[config.mk]
export PLATFORM = asap7
export DESIGN_NAME = usb_fifo_bridge
export DESIGN_NICKNAME = d
export VERILOG_FILES = /design/src/rtl/usb_fifo_bridge_pkg.sv /design/src/rtl/usb_fifo_bridge_strobe_timer.sv /design/src/rtl/usb_fifo_bridge.sv
export SDC_FILE = /design/constraint.sdc
export NUM_CORES = 1
export LEC_CHECK = 0
export BUFFER_PORTS_ARGS = -buffer_cell BUFx2_ASAP7_75t_R
export CAP_MARGIN = 20
export CORE_MARGIN = 1.2
export CORE_UTILIZATION = 45
export CORNER = TC
export CTS_BUF_LIST = BUFx2_ASAP7_75t_R BUFx4_ASAP7_75t_R BUFx8_ASAP7_75t_R
export CTS_CLUSTER_DIAMETER = 50
export DETAILED_ROUTE_END_ITERATION = 8
export GPL_ROUTABILITY_DRIVEN = 0
export HOLD_SLACK_MARGIN = 15.0
export MAX_ROUTING_LAYER = M5
export PLACE_DENSITY = 0.64
export SLEW_MARGIN = 20
export SYNTH_ARGS = -nofsm -noshare
export SYNTH_HDL_FRONTEND = slang
export SYNTH_HIERARCHICAL = 1
export SYNTH_MINIMUM_KEEP_SIZE = 0
export SYNTH_SLANG_ARGS = --single-unit
export TNS_END_PERCENT = 5
[constraint.sdc]
# times in ps, capacitances in fF
create_clock -name CLK -period 500 [get_ports CLK]
set_input_delay 75 -clock CLK [delete_from_list [all_inputs] [get_ports CLK]]
set_output_delay 75 -clock CLK [all_outputs]
set_load 3 [all_outputs]
[src/rtl/usb_fifo_bridge_pkg.sv]
// Shared types and constants for the FT245 USB FIFO bridge and its consumers.
package usb_bridge_pkg;

  typedef enum logic [2:0] {
    IDLE,
    RX_LOW,
    RX_GAP,
    MEM_RD,
    TX_WAIT,
    TX_WRH,
    TX_WRL
  } state_e;

  typedef enum logic [1:0] {
    BK_LO,
    BK_HI,
    BK_CSUM
  } byte_kind_e;

  localparam int DEF_RD_LOW   = 5;
  localparam int DEF_RD_GAP   = 2;
  localparam int DEF_MEM_WAIT = 2;
  localparam int DEF_WR_HIGH  = 4;
  localparam int DEF_WR_LOW   = 6;
  localparam int DEF_AW       = 20;
  localparam int TMR_W        = 8;

  // Command byte values decoded by the measurement controller.
  localparam logic [7:0] CMD_01 = 8'h01;
  localparam logic [7:0] CMD_02 = 8'h02;
  localparam logic [7:0] CMD_03 = 8'h03;
  localparam logic [7:0] CMD_04 = 8'h04;
  localparam logic [7:0] CMD_05 = 8'h05;
  localparam logic [7:0] CMD_06 = 8'h06;
  localparam logic [7:0] CMD_07 = 8'h07;
  localparam logic [7:0] CMD_08 = 8'h08;
  localparam logic [7:0] CMD_16 = 8'h10;
  localparam logic [7:0] CMD_17 = 8'h11;
  localparam logic [7:0] CMD_18 = 8'h12;
  localparam logic [7:0] CMD_19 = 8'h13;

  function automatic logic [7:0] even_len(input logic [7:0] len);
    return len & 8'hFE;
  endfunction

endpackage

[src/rtl/usb_fifo_bridge_strobe_timer.sv]
// Loadable down-counter; tc is high while the count sits at zero.
module usb_strobe_timer
  import usb_bridge_pkg::*;
#(
  parameter int CNT_W = TMR_W
) (
  input  logic             CLK,
  input  logic             RST,
  input  logic             load,
  input  logic [CNT_W-1:0] load_val,
  output logic             tc
);

  logic [CNT_W-1:0] cnt;

  always_ff @(posedge CLK) begin
    if (RST) begin
      cnt <= '0;
    end else if (load) begin
      cnt <= load_val;
    end else if (cnt != '0) begin
      cnt <= cnt - CNT_W'(1);
    end
  end

  assign tc = (cnt == '0);

endmodule

[src/rtl/usb_fifo_bridge.sv]
// FT245 USB FIFO engine: command byte reception and SRAM burst streaming.
// Define USB_CHECKSUM_EN to append an XOR checksum byte to every burst.
module usb_fifo_bridge
  import usb_bridge_pkg::*;
#(
  parameter int RD_LOW   = DEF_RD_LOW,
  parameter int RD_GAP   = DEF_RD_GAP,
  parameter int MEM_WAIT = DEF_MEM_WAIT,
  parameter int WR_HIGH  = DEF_WR_HIGH,
  parameter int WR_LOW   = DEF_WR_LOW,
  parameter int AW       = DEF_AW
) (
  input  logic          CLK,
  input  logic          RST,
  input  logic          RXF,
  input  logic          TXE,
  output logic          RD,
  output logic          WR,
  input  logic [7:0]    USBX_I,
  output logic [7:0]    USBX_O,
  output logic          USBX_OE,
  output logic          CMD_VALID,
  output logic [7:0]    CMD_BYTE,
  input  logic          TX_START,
  input  logic [AW-1:0] TX_BASE,
  input  logic [7:0]    TX_LEN,
  output logic [AW-1:0] MEM_ADRS,
  output logic          MEM_OE,
  input  logic [15:0]   MEM_DATA,
  output logic          BUSY,
  output logic          TX_DONE
);

`ifdef USB_CHECKSUM_EN
  localparam bit CSUM_EN = 1'b1;
`else
  localparam bit CSUM_EN = 1'b0;
`endif

  state_e     state, state_nxt;
  byte_kind_e kind;

  logic             pending;
  logic [AW-1:0]    lat_base, addr, mem_adrs;
  logic [7:0]       lat_len, rem;
  logic             mem_ph;
  logic [7:0]       tx_byte, word_hi, csum, cmd_byte;
  logic             csum_sent, csum_due, oe_q, cmd_valid;
  logic             burst_end, tx_done;
  logic             tmr_load, tmr_tc;
  logic [TMR_W-1:0] tmr_val;

  usb_strobe_timer #(.CNT_W(TMR_W)) u_timer (
    .CLK      (CLK),
    .RST      (RST),
    .load     (tmr_load),
    .load_val (tmr_val),
    .tc       (tmr_tc)
  );

  assign csum_due  = CSUM_EN && !csum_sent;
  assign burst_end = (state == MEM_RD) && !mem_ph && (rem == '0);
  assign tx_done   = burst_end && !csum_due;

  always_comb begin
    state_nxt = state;
    tmr_load  = 1'b0;
    tmr_val   = '0;
    unique case (state)
      IDLE: begin
        if (!RXF) begin
          state_nxt = RX_LOW;
          tmr_load  = 1'b1;
          tmr_val   = TMR_W'(RD_LOW - 1);
        end else if (pending) begin
          state_nxt = MEM_RD;
        end
      end
      RX_LOW: begin
        if (tmr_tc) begin
          state_nxt = RX_GAP;
          tmr_load  = 1'b1;
          tmr_val   = TMR_W'(RD_GAP - 1);
        end
      end
      RX_GAP: begin
        if (tmr_tc) state_nxt = IDLE;
      end
      MEM_RD: begin
        // First cycle decides: finish, send checksum, or start an SRAM read.
        if (!mem_ph) begin
          if (rem == '0) begin
            state_nxt = csum_due ? TX_WAIT : IDLE;
          end else begin
            tmr_load = 1'b1;
            tmr_val  = TMR_W'(MEM_WAIT - 1);
          end
        end else if (tmr_tc) begin
          state_nxt = TX_WAIT;
        end
      end
      TX_WAIT: begin
        if (!TXE) begin
          state_nxt = TX_WRH;
          tmr_load  = 1'b1;
          tmr_val   = TMR_W'(WR_HIGH - 1);
        end
      end
      TX_WRH: begin
        if (tmr_tc) begin
          state_nxt = TX_WRL;
          tmr_load  = 1'b1;
          tmr_val   = TMR_W'(WR_LOW - 1);
        end
      end
      TX_WRL: begin
        if (tmr_tc) state_nxt = (kind == BK_LO) ? TX_WAIT : MEM_RD;
      end
      default: state_nxt = IDLE;
    endcase
  end

  always_ff @(posedge CLK) begin
    if (RST) begin
      state     <= IDLE;
      pending   <= 1'b0;
      mem_ph    <= 1'b0;
      mem_adrs  <= '0;
      tx_byte   <= '0;
      kind      <= BK_LO;
      csum_sent <= 1'b0;
      oe_q      <= 1'b0;
      cmd_byte  <= '0;
      cmd_valid <= 1'b0;
    end else begin
      state     <= state_nxt;
      cmd_valid <= 1'b0;
      if (TX_START && !pending) pending <= 1'b1;
      unique case (state)
        IDLE: begin
          if (RXF && pending) begin
            pending   <= 1'b0;
            csum_sent <= 1'b0;
          end
        end
        RX_LOW: begin
          if (tmr_tc) begin
            cmd_byte  <= USBX_I;
            cmd_valid <= 1'b1;
          end
        end
        MEM_RD: begin
          if (!mem_ph) begin
            if (rem == '0) begin
              oe_q <= csum_due;
              if (csum_due) begin
                tx_byte   <= csum;
                kind      <= BK_CSUM;
                csum_sent <= 1'b1;
              end
            end else begin
              mem_adrs <= addr;
              mem_ph   <= 1'b1;
            end
          end else if (tmr_tc) begin
            mem_ph  <= 1'b0;
            tx_byte <= MEM_DATA[7:0];
            kind    <= BK_LO;
            oe_q    <= 1'b1;
          end
        end
        TX_WRL: begin
          if (tmr_tc && kind == BK_LO) begin
            tx_byte <= word_hi;
            kind    <= BK_HI;
          end
        end
        default: ;
      endcase
    end
  end

  // Burst datapath registers carry no reset; each is loaded before use.
  always_ff @(posedge CLK) begin
    if (TX_START && !pending) begin
      lat_base <= TX_BASE;
      lat_len  <= even_len(TX_LEN);
    end
    unique case (state)
      IDLE: begin
        if (RXF && pending) begin
          addr <= lat_base;
          rem  <= lat_len;
          csum <= '0;
        end
      end
      MEM_RD: begin
        if (mem_ph && tmr_tc) begin
          word_hi <= MEM_DATA[15:8];
          csum    <= csum ^ MEM_DATA[7:0] ^ MEM_DATA[15:8];
        end
      end
      TX_WRL: begin
        if (tmr_tc && kind == BK_HI) begin
          addr <= addr + AW'(1);
          rem  <= rem - 8'd2;
        end
      end
      default: ;
    endcase
  end

  assign RD        = (state != RX_LOW);
  assign WR        = (state == TX_WRH);
  assign USBX_O    = tx_byte;
  assign USBX_OE   = oe_q && !tx_done;
  assign CMD_VALID = cmd_valid;
  assign CMD_BYTE  = cmd_byte;
  assign MEM_ADRS  = mem_adrs;
  assign MEM_OE    = (state == MEM_RD) && mem_ph;
  assign BUSY      = (state != IDLE) || pending;
  assign TX_DONE   = tx_done;

endmodule

[Word-level counts from Yosys, hierarchy flattened]
Cells that the tools add are included.
Word-level totals
  flip-flop bits (word level): 116
  input port bits: 57
  output and inout bits: 43
Operators by class
  add/subtract/negate cells: 3
  equal/unequal tests: 22
  mux-type cells: 49
  bitwise operators: 3
  reduce and logical (&&, ||, !) cells: 32
Operators with widths (number)
  $mux 8: 7
  $mux 20: 2
  $pmux 20 s2: 1
  $mux 3: 13
  $pmux 8 s2: 2
  $pmux 3 s7: 1
  $add 20x1->20 const B: 1
  $ne 2x2->1 const B: 9
  $logic_not 8->1: 2
  $mux 1: 16
  $pmux 3 s5: 1
  $eq 3x3->1 const B: 3
  $logic_and 1x1->1: 9
  $ne 3x3->1 const B: 3
  $reduce_and 3->1: 3
  $mux 2: 4
  $reduce_and 8->1: 1
  $reduce_bool 2->1: 4
  $reduce_bool 8->1: 1
  $sub 8x1->8 const B: 1
  $sub 8x2->8 const B: 1
  $eq 3x2->1 const B: 2
  $ne 2x1->1 const B: 2
  $pmux 1 s4: 1
  other kinds (13): 19

[Longest topological paths before layout]
Gate-level depths: netlist (run 1).
  depth after elaboration: 5
  gate-level depth with buffers: 11

[Cells and area by module]
The synthesis (run 1) kept the hierarchy.
Modules (own cells, without submodules)
  usb_fifo_bridge: times used 1, cells an instance 556, area each 71.704 µm², sequential area each 30.910 µm²
  usb_strobe_timer: times used 1, cells an instance 51, area each 6.984 µm², sequential area each 2.333 µm²

[Least setup slack after synthesis (run 1)]
Ideal clock, no wire load.
  kind: register -> register
  start point: register u_timer.cnt[0]
  end point: register word_hi[7]
  arrival time: 357.5 ps
  data required time: 481.9 ps
  setup slack: 124.4 ps
  cell stages (with the launch flop): 12
  buffers on the path: 4
  cell sequence: DFFHQNx1 AND4x1 BUFx6f NAND2x1 INVx1 BUFx2 INVx1 OR5x1 BUFx2 BUFx2 NAND2x1 OA21x2
On the way
  longest elaborated chain between the ends: 3
Ends and longest elaborated chain
  start, declared: line usb_fifo_bridge_strobe_timer.sv:14  | logic [CNT_W-1:0] cnt;
  start signal, assigned: line usb_fifo_bridge_strobe_timer.sv:20  | cnt <= load_val;
  start signal, assigned: line usb_fifo_bridge_strobe_timer.sv:22  | cnt <= cnt - CNT_W'(1);
  $logic_not 8->1: line usb_fifo_bridge_strobe_timer.sv:26  | assign tc = (cnt == '0);
  via tmr_tc: line usb_fifo_bridge.sv:50  | logic tmr_load, tmr_tc;
  $logic_and 1x1->1: line usb_fifo_bridge.sv:198  | if (mem_ph && tmr_tc) begin
  $reduce_and 2->1 (no line)
  end signal, assigned: line usb_fifo_bridge.sv:199  | word_hi <= MEM_DATA[15:8];
  end, declared: line usb_fifo_bridge.sv:47  | logic [7:0] tx_byte, word_hi, csum, cmd_byte;
The timed path passes the listed nets, and every way through them passes these cells.
A chain may end at the register's enable or synchronous reset.

[Worst setup path after layout (run 1)]
  start point: register rem[1]
  end point: output USBX_OE
On the way
  longest elaborated chain between the ends: 4
Ends and longest elaborated chain
  start, declared: line usb_fifo_bridge.sv:45  | logic [7:0] lat_len, rem;
  start signal, assigned: line usb_fifo_bridge.sv:193  | rem <= lat_len;
  start signal, assigned: line usb_fifo_bridge.sv:206  | rem <= rem - 8'd2;
  $logic_not 8->1: line usb_fifo_bridge.sv:62  | assign burst_end = (state == MEM_RD) && !mem_ph && (rem == '0);
  $logic_and 1x1->1: line usb_fifo_bridge.sv:62
  $logic_not 1->1: line usb_fifo_bridge.sv:216  | assign USBX_OE = oe_q && !tx_done;
  $logic_and 1x1->1: line usb_fifo_bridge.sv:216
  end, declared: line usb_fifo_bridge.sv:21  | output logic USBX_OE,
Every way passes these cells.

==> flow_summary.toml, run 1 <==
[run_status]
status = "complete, no violations"

[sta]
slew_viol_final = 0
max_freq_mhz = 2390
tightest_slew_ps = 190
finalHoldViolations = 0
slew_headroom = 0.406
setup_viol = 0
fin_ws_ps = 81.0
period_minus_slack_ps = 419
rsz0062_at_grt = "no"
finalSetupTns_ps = 0
min_period_over_period = 0.838
final.setup_skew_ps = 4.86

[final_layout]
diodes = 0
area_delta_synth_final_pct = 16.5
fillCellCount = 919
fin_nets = 767
drive_gt1_frac = 0.367

[detailed_routing]
dr_wl_m4_um = 109
wl_m3_um = 648
dr.pass1.iters = 2
num_vias = 5474
antenna_left = 0
routed_wl_um = 1500
first_iter_violations = 114
wl_m2_um = 682
post_drt_via_cell_ratio = 6.68
post-route-drc-count = 0
routedWlPerCell_um = 1.83

[clock_tree]
post-cts-setup-buffer-count = 0
clock-sinks = 114
cts_made_buffers = 17
htree_levels = 4
cts_tree = "built"
cts.reportedPaths.clkPinSlew_ps = 16
cts_buffer_depth = 2
clock_latency_ps = 77
cts.root.buffer_cell = "BUFx4"

[logic_synthesis]
synth.distinct_cells = 36
syn_area_um2 = 78.7
synth_seq_area_share = 0.422
ys_ff_latch = 114
netlist_instances = 607
syn_avg_cell_area_um2 = 0.130
ys_warn_count = 33

[grt]
grt_overflow = 0
grt_max_degree = 37
grt_pass1_vias = 5081
grt_pass1_wl_um = 2400
grtUsageTotal = 0.0978

[power]
leakage_nw = 81.0
power_switching_share = 0.335
power_frac_comb = 0.318
peakVddDrop_mv = 2.80
p_sw_mw = 0.356
power_frac_seq = 0.446
power.density_mw_per_mm2 = 11600
p_int_mw = 0.706
clkPwrFrac = 0.236

[setup_path]
slowest_delay_ps = 74
ff2ff_setup_slack_ps = 82
worstSetupStartpointType = "flip-flop"
cp_slowest_cell = "DFFHQNx1"
path_max_fanout = 7
crit_chain = "AND5x1 > AND3x1 > AND4x1 > NOR2x1 > BUFx2"
required_ps = 425
worstPathArrival_ps = 344
crit_family = "simple AND/OR/NAND/NOR gates"
critPathCaptureType = "output port"
path_buf_inv = 1
crit_type = "flip-flop to output port"

[place]
pre_cts_ws_ps = 81.1
dp_hpwl_um = 1100
numPortBuffers = 98

[job]
drv_cap = 0

[die]
die_h_um = 15.6
die_w_um = 15.6
io_pins = 100
die_area_um2 = 244
core_um2 = 171
start_util = 0.461
rows = 48

[min_path]
hp-class = "input port to flip-flop"
==> worst paths after layout <==
path | startpoint | endpoint | cells after the start
setup / recovery | rem[1] | USBX_OE | 5
hold / removal | TX_BASE[17] | lat_base[17] | 2
setup reg to reg | u_timer/cnt[0] | u_timer/cnt[6] | 9
hold reg to reg | rem[5] | rem[5] | 1
==> per-layer routing <==
| metal | part of all wire | global-route usage |
|---|---|---|
| M2 | 0.46 | 0.187 |
| M3 | 0.43 | 0.131 |
| M4 | 0.073 | 0.0287 |
| M5 | 0.036 | 0.0232 |
| M6 | 0 | - |
| M7 | 0 | - |
==> state kept, by name, indices dropped and copies added (netlist names) <==
name,cells
CMD_VALID,1
rem,7
word_hi,8
mem_ph,1
state,3
pending,1
addr,20
u_timer/cnt,8
USBX_O,8
MEM_ADRS,20
oe_q,1
lat_len,7
lat_base,20
CMD_BYTE,8
kind,1
==> cells in the mapped netlist (all sizes together) <==
cell type  number  area (um^2)
INV            73         3.19
TIELO           1       0.0437
OA21           39         3.98
XOR2            1        0.160
AND5            1        0.117
AND3           18         1.57
NAND2          50         4.37
NOR2           40         3.50
AO22            9         1.20
AND2           11        0.962
OA31            2        0.437
AO21           63         5.54
DFFHQN        114         33.2
AOI21          11         1.28
AO33            1        0.146
NOR3            2        0.452
OR3            13         1.14
OA211          41         4.78
AO32            6        0.714
BUF            46         3.67
OR2             5        0.437
OR4            13         1.33
AND4            6        0.612
XNOR2           2        0.321
OAI21          11         1.28
OR5             6        0.700
AOI211         10         1.75
AOI22           4        0.583
OAI22           8         1.17
==> through the flow <==
| stage | utilization | instances | power, mW | hold slack, ps | area, um^2 |
|---|---|---|---|---|---|
| 3_3_place_gp | 0.504 | 768 | 0.811 | 52.8 | 86.0 |
| 5_1_grt | 0.537 | 819 | 1.10 | 15.3 | 91.7 |
| 3_5_place_dp | 0.504 | 768 | 0.818 | 52.2 | 86.0 |
| 4_1_cts | 0.529 | 801 | 1.07 | 15.1 | 90.4 |
| 6_report | 0.537 | 819 | 1.06 | 19.5 | 91.7 |
| 2_1_floorplan | - | 611 | 0.778 | 50.3 | 78.9 |
==> kinds of logic (layout without fill, tap and decap cells) <==
logic type      after synthesis  after routing  synth area share
compound gates              205            205             0.291
xor+xnor                      3              3           0.00611
buf+inv                     119            231            0.0873
flops                       114            114             0.422
other cells                   1              5          0.000556
simple gates                165            165             0.193
==> cell usage in the layout (no fill, tap or decap), types with 2 or more instances in the layout <==
cell type  Yosys  layout
DFFHQNx1     114     114
OR3x1         13      13
NAND2x1       50      50
AOI21x1       11      11
AND4x1         6       6
NOR2x1        40      40
OA21x2        39      39
OR4x1         13      13
BUFx8          0      19
OA31x2         2       2
OR2x2          5       5
AOI22x1        4       4
OAI22x1        8       8
INVx1         73      73
INVx3          0       5
BUFx3          4       8
AND2x2        11      11
AOI211x1      10      10
AO32x1         5       5
OR5x1          6       6
TIELOx1        1       5
INVx2          0       2
AND3x1        18      18
BUFx2         38     120
AO21x2         2       2
OAI21x1       11      11
AO21x1        61      61
OA211x2       41      41
AO22x1         8       8
XNOR2x2        2       2
==> power by group through the flow <==
stage	clock network [mW]	registers, mW	logic, mW
4_1_cts	0.255	0.474	0.336
2_1_floorplan	0	0.459	0.319
6_report	0.250	0.474	0.337
5_1_grt	0.264	0.480	0.355
3_5_place_dp	0	0.482	0.335
3_3_place_gp	0	0.481	0.330
==> final cells by class <==
type                            count  area [um^2]  area share
Multi-Input combinational cell    373         38.5       0.420
Timing Repair Buffer              126         9.37       0.102
Clock buffer                       23         3.65      0.0398
Tap cell                           96         2.80      0.0305
Sequential cell                   114         33.2       0.363
Inverter                           73         3.19      0.0348
Tie cell                            5        0.219     0.00239
Clock inverter                      9        0.671     0.00732
==> timing repair <==
item / 4_1_cts / 5_1_grt
resized for setup: 0 / 0
hold endpoints to repair: 1 / 18
hold buffers: 1 / 18
Note: power is estimated with default switching activity, not from simulation.
==> inputs of run 2 (changes only) <==
==> constraint.sdc (replaced) <==
# times in ps, capacitances in fF
create_clock -name CLK -period 410 [get_ports CLK]
set_input_delay 61.5 -clock CLK [delete_from_list [all_inputs] [get_ports CLK]]
set_output_delay 61.5 -clock CLK [all_outputs]
set_load 3 [all_outputs]
==> flow_summary.toml, run 2 (synthesized netlist as in run 1, its figures left out) <==
[detailed_routing]
antenna_left = 0
dr.pass1.iters = 4
post_drt_via_cell_ratio = 6.59
wl_m3_um = 665
routedWlPerCell_um = 1.77
wl_m2_um = 687
first_iter_violations = 112
post-route-drc-count = 0
routed_wl_um = 1510
num_vias = 5585
dr_wl_m4_um = 100

[setup_path]
critPathCaptureType = "output port"
crit_type = "flip-flop to output port"
path_max_fanout = 5
reg2regPathDepth = 8
worstSetupStartpointType = "flip-flop"
cp-startpoint = "rem[2]"
r2r-start = "u_timer/cnt[6]"
ff2ff_setup_slack_ps = 43
worstPathArrival_ps = 329
required_ps = 349
r2r_end = "word_hi[0]"

[sta]
rsz0062_at_grt = "no"
final.setup_skew_ps = 5.59
period_minus_slack_ps = 391
max_freq_mhz = 2560
finalSetupTns_ps = 0
slew_headroom = 0.401
fin_ws_ps = 19.3
tightest_slew_ps = 192
slew_viol_final = 0
finalHoldViolations = 0
fin_worst_hold_slack_ps = 20.7
min_period_over_period = 0.953
setup_viol = 0

[run_status]
status = "complete, no violations"

[grt]
grtUsageTotal = 0.0999
grt_pass1_vias = 5340
grt_max_degree = 39
grt_overflow = 0
grt_pass1_wl_um = 2490

[die]
die_h_um = 15.6
die_w_um = 15.6
core_um2 = 171
rows = 48
die_area_um2 = 244
start_util = 0.461
io_pins = 100

[clock_tree]
cts_made_buffers = 17
clock_latency_ps = 78
cts.reportedPaths.clkPinSlew_ps = 16
cts_tree = "built"
clock-sinks = 114
cts.root.buffer_cell = "BUFx4"
cts_buffer_depth = 2
post-cts-setup-buffer-count = 0
htree_levels = 4

[final_layout]
diodes = 0
design_area_um2 = 93.9
area_delta_synth_final_pct = 19.4
drive_gt1_frac = 0.392
final_cell_mix = "BUFx2, DFFHQNx1, INVx1"
final_common_cell = "BUFx2"
fin_nets = 796

[power]
p_sw_mw = 0.447
p_int_mw = 0.863
leakage_nw = 83.5
peakVddDrop_mv = 3.56
power.density_mw_per_mm2 = 13900
power_frac_seq = 0.438
power_switching_share = 0.341
power_frac_comb = 0.327
clkPwrFrac = 0.235

[place]
dp_hpwl_um = 1090
dpl_cell_area_um2 = 86.4
numPortBuffers = 98
pre_cts_ws_ps = 44.8

[job]
drv_cap = 0

[min_path]
hold_path_depth = 3
hp-start = "TX_LEN[3]"
hp-class = "input port to flip-flop"
whs_endpoint = "lat_len[3]"
run 2: layer usage:
layer / up-vias / part of all wire / track usage
M4: 55 / 0.066 / 0.0269
M2: 2933 / 0.46 / 0.190
M3: 241 / 0.44 / 0.138
M5: 0 / 0.034 / 0.0224
M1: 2356 / - / -
M6: 0 / 0 / -
M7: - / 0 / -
run 2: critical path, stage by stage (launching register included):
cell and delay (ps):
DFFHQNx1 68, AND5x1 57, AND3x2 44, AND4x1 43
NOR2x1 13, BUFx2 25
run 2: how the worst max path moves through the flow:
stage / to / slack (ps)
final: USBX_OE / 19
after floorplan: word_hi[7] / 34
after global placement: u_timer/cnt[5] / 50
after global routing: USBX_OE / 6
after CTS: USBX_OE / 11
after detailed placement: u_timer/cnt[5] / 45
run 2: what timing repair did:
item,CTS,global route
endpoints found under the hold margin,40,4
resized for setup,0,1
setup endpoints to repair,0,1
hold buffers,40,4
run 2: cell type report:
cell class                      instances  area [um^2]
Inverter                               73         3.19
Tap cell                               96         2.80
Timing Repair Buffer                  155         11.6
Clock buffer                           20         3.32
Fill cell                             892         76.8
Multi-Input combinational cell        373         38.5
Tie cell                                5        0.219
Clock inverter                         12         1.01
Sequential cell                       114         33.2
run 2: power groups by stage:
stage / registers [mW] / clock network (mW) / logic [mW]
final: 0.573 / 0.308 / 0.429
after global routing: 0.580 / 0.323 / 0.453
after CTS: 0.573 / 0.312 / 0.429
after detailed placement: 0.583 / 0 / 0.421
after global placement: 0.582 / 0 / 0.415
after floorplan: 0.560 / 0 / 0.389
run 2: stage by stage:
| stage | std cells | power [mW] | util |
|---|---|---|---|
| floorplan | 611 | 0.949 | - |
| global placement | 772 | 0.997 | 0.506 |
| detailed placement | 772 | 1.00 | 0.506 |
| CTS | 844 | 1.31 | 0.548 |
| global route | 848 | 1.36 | 0.550 |
| finish | 848 | 1.31 | 0.550 |
==> inputs of run 3 (changes only) <==
--- a/config.mk
+++ b/config.mk
@@ -5,6 +5,7 @@
 export SDC_FILE = /design/constraint.sdc
 export NUM_CORES = 1
 export LEC_CHECK = 0
+export ABC_AREA = 1
 export BUFFER_PORTS_ARGS = -buffer_cell BUFx2_ASAP7_75t_R
 export CAP_MARGIN = 20
 export CORE_MARGIN = 1.2
==> flow_summary.toml, run 3 <==
[power]
power_mw = 1.41
power.density_mw_per_mm2 = 13400
peakVddDrop_mv = 4.10
leakage_nw = 89.4

[logic_synthesis]
async_flop_share = 0
synth_top_flop_cell = "DFFHQNx1"
yosysTopAreaCell = "DFFHQNx1"
synth_commonest_cells = "NOR2x1, DFFHQNx1, AO21x1"
synthMostInstantiatedCell = "NOR2x1"
syn_area_um2 = 89.7
synth_seq_area_share = 0.370
synth.top_cell.area_share = 0.370
synthTopCellsByArea = "DFFHQNx1, NOR2x1, AO21x1, NAND2x1, OAI21x1"
ys_ff_latch = 114
syn_avg_cell_area_um2 = 0.126
ys_warn_count = 33
netlist_instances = 710
synth.distinct_cells = 37

[clock_tree]
clock-sinks = 114
ctsHoldBuffers = 44
cts-resized-gates = 0
cts_buffer_depth = 2
cts.reportedPaths.clkPinSlew_ps = 16
cts_made_buffers = 17
post-cts-setup-buffer-count = 0
clock_latency_ps = 77
cts_tree = "built"
htree_levels = 4
cts.root.buffer_cell = "BUFx4"

[sta]
max_freq_mhz = 2670
period_minus_slack_ps = 374
slew_headroom = 0.408
min_period_over_period = 0.913
slew_viol_final = 0
finalSetupTns_ps = 0
tightest_slew_ps = 189
rsz0062_at_grt = "no"
final.setup_skew_ps = 5.22
setup_viol = 0
finalHoldViolations = 0

[setup_path]
worstPathArrival_ps = 444
required_ps = 480
worstSetupStartpointType = "flip-flop"
path_max_fanout = 9
critPathCaptureType = "flip-flop"
crit_type = "flip-flop to flip-flop"
reg2regPathDepth = 10

[detailed_routing]
num_vias = 5904
wl_m3_um = 691
routed_wl_um = 1600
antenna_left = 0
first_iter_violations = 92
post_drt_via_cell_ratio = 6.11
wl_m2_um = 747
post-route-drc-count = 0
routedWlPerCell_um = 1.65
dr.pass1.iters = 2
dr_wl_m4_um = 85

[min_path]
hp-class = "input port to flip-flop"
hold_path_depth = 3

[final_layout]
diodes = 0
area_delta_synth_final_pct = 16.9
post-route-util = 0.543
fin_cells = 967
drive_gt1_frac = 0.323
design_area_um2 = 105
fin_nets = 910
final_cell_mix = "BUFx2, NOR2x1, DFFHQNx1"
final_common_cell = "BUFx2"

[run_status]
status = "complete, no violations"

[grt]
grt_overflow = 0
grt_max_degree = 51
grt_pass1_vias = 5950
grt_pass1_wl_um = 2690
grtUsageTotal = 0.0979

[die]
start_util = 0.464
die_w_um = 16.5
io_pins = 100
core_um2 = 193
die_h_um = 16.5
rows = 51
die_area_um2 = 273

[job]
drv_cap = 0

[place]
dpl_cell_area_um2 = 97.6
dpl.cell_count = 892
numPortBuffers = 98
dp_hpwl_um = 1230
run 3: changes by cell type after synthesis, sizes merged, moves of 10 or more:
cell	previous run	this run
AOI21	11	25
OA211	41	9
NOR2	40	140
BUF	46	35
OA21	39	8
AOI211	10	22
OAI21	11	43
OR4	13	0
AND2	11	37
NAND2	50	68
NAND3	0	10
INV	73	84
OR3	13	3
AO21	63	81
run 3: layout make-up:
class	count	area [um^2]
Clock inverter	11	0.758
Fill cell	1059	88.4
Clock buffer	20	3.32
Tie cell	5	0.219
Inverter	84	3.91
Tap cell	102	2.97
Timing Repair Buffer	155	11.7
Multi-Input combinational cell	476	48.8
Sequential cell	114	33.2
run 3: worst paths after layout:
check	start	to	slack (ps)
setup / recovery	u_timer/cnt[0]	u_timer/cnt[3]	36
hold / removal	TX_LEN[4]	lat_len[4]	22
setup reg to reg	u_timer/cnt[0]	u_timer/cnt[3]	36
hold reg to reg	MEM_ADRS[14]	MEM_ADRS[14]	58
run 3: kinds of logic (layout without fill, tap and decap cells):
group / count (synthesis) / in the layout / synth area share
AND/OR/NAND/NOR: 279 / 279 / 0.297
AO/OA/AOI/OAI: 189 / 189 / 0.233
buffers and inverters: 119 / 270 / 0.0855
flip-flops: 114 / 114 / 0.370
XOR/XNOR: 8 / 8 / 0.0143
other: 1 / 5 / 0.000487
run 3: critical path, stage by stage (launching register included):
cell and delay (ps):
DFFHQNx1 66, NAND2x2 32, NOR2x2 23, NAND2x2 23
NOR2x2 23, AND3x1 30, AO21x1 27, OR3x1 50
INVx5 25, AND4x2 49, NOR3x1 18
run 3: stage by stage:
stage	setup slack [ps]	hold slack, ps
after floorplan	49.4	56.4
after global placement	43.3	58.3
after detailed placement	38.6	58.0
after CTS	33.9	17.4
after global routing	20.8	16.5
final	35.5	22.0
run 3: report_power, final:
part,switching (mW),internal [mW]
Combinational,0.326,0.235
Sequential,0.0783,0.474
Clock,0.131,0.163
Total,0.535,0.871
run 3: routing by layer:
metal / part of all wire / track usage / vias to the layer above
M7: 0 / - / -
M6: 0 / - / 0
M5: 0.045 / 0.0267 / 0
M4: 0.053 / 0.0244 / 68
M3: 0.43 / 0.135 / 206
M2: 0.47 / 0.184 / 3069
M1: - / - / 2561
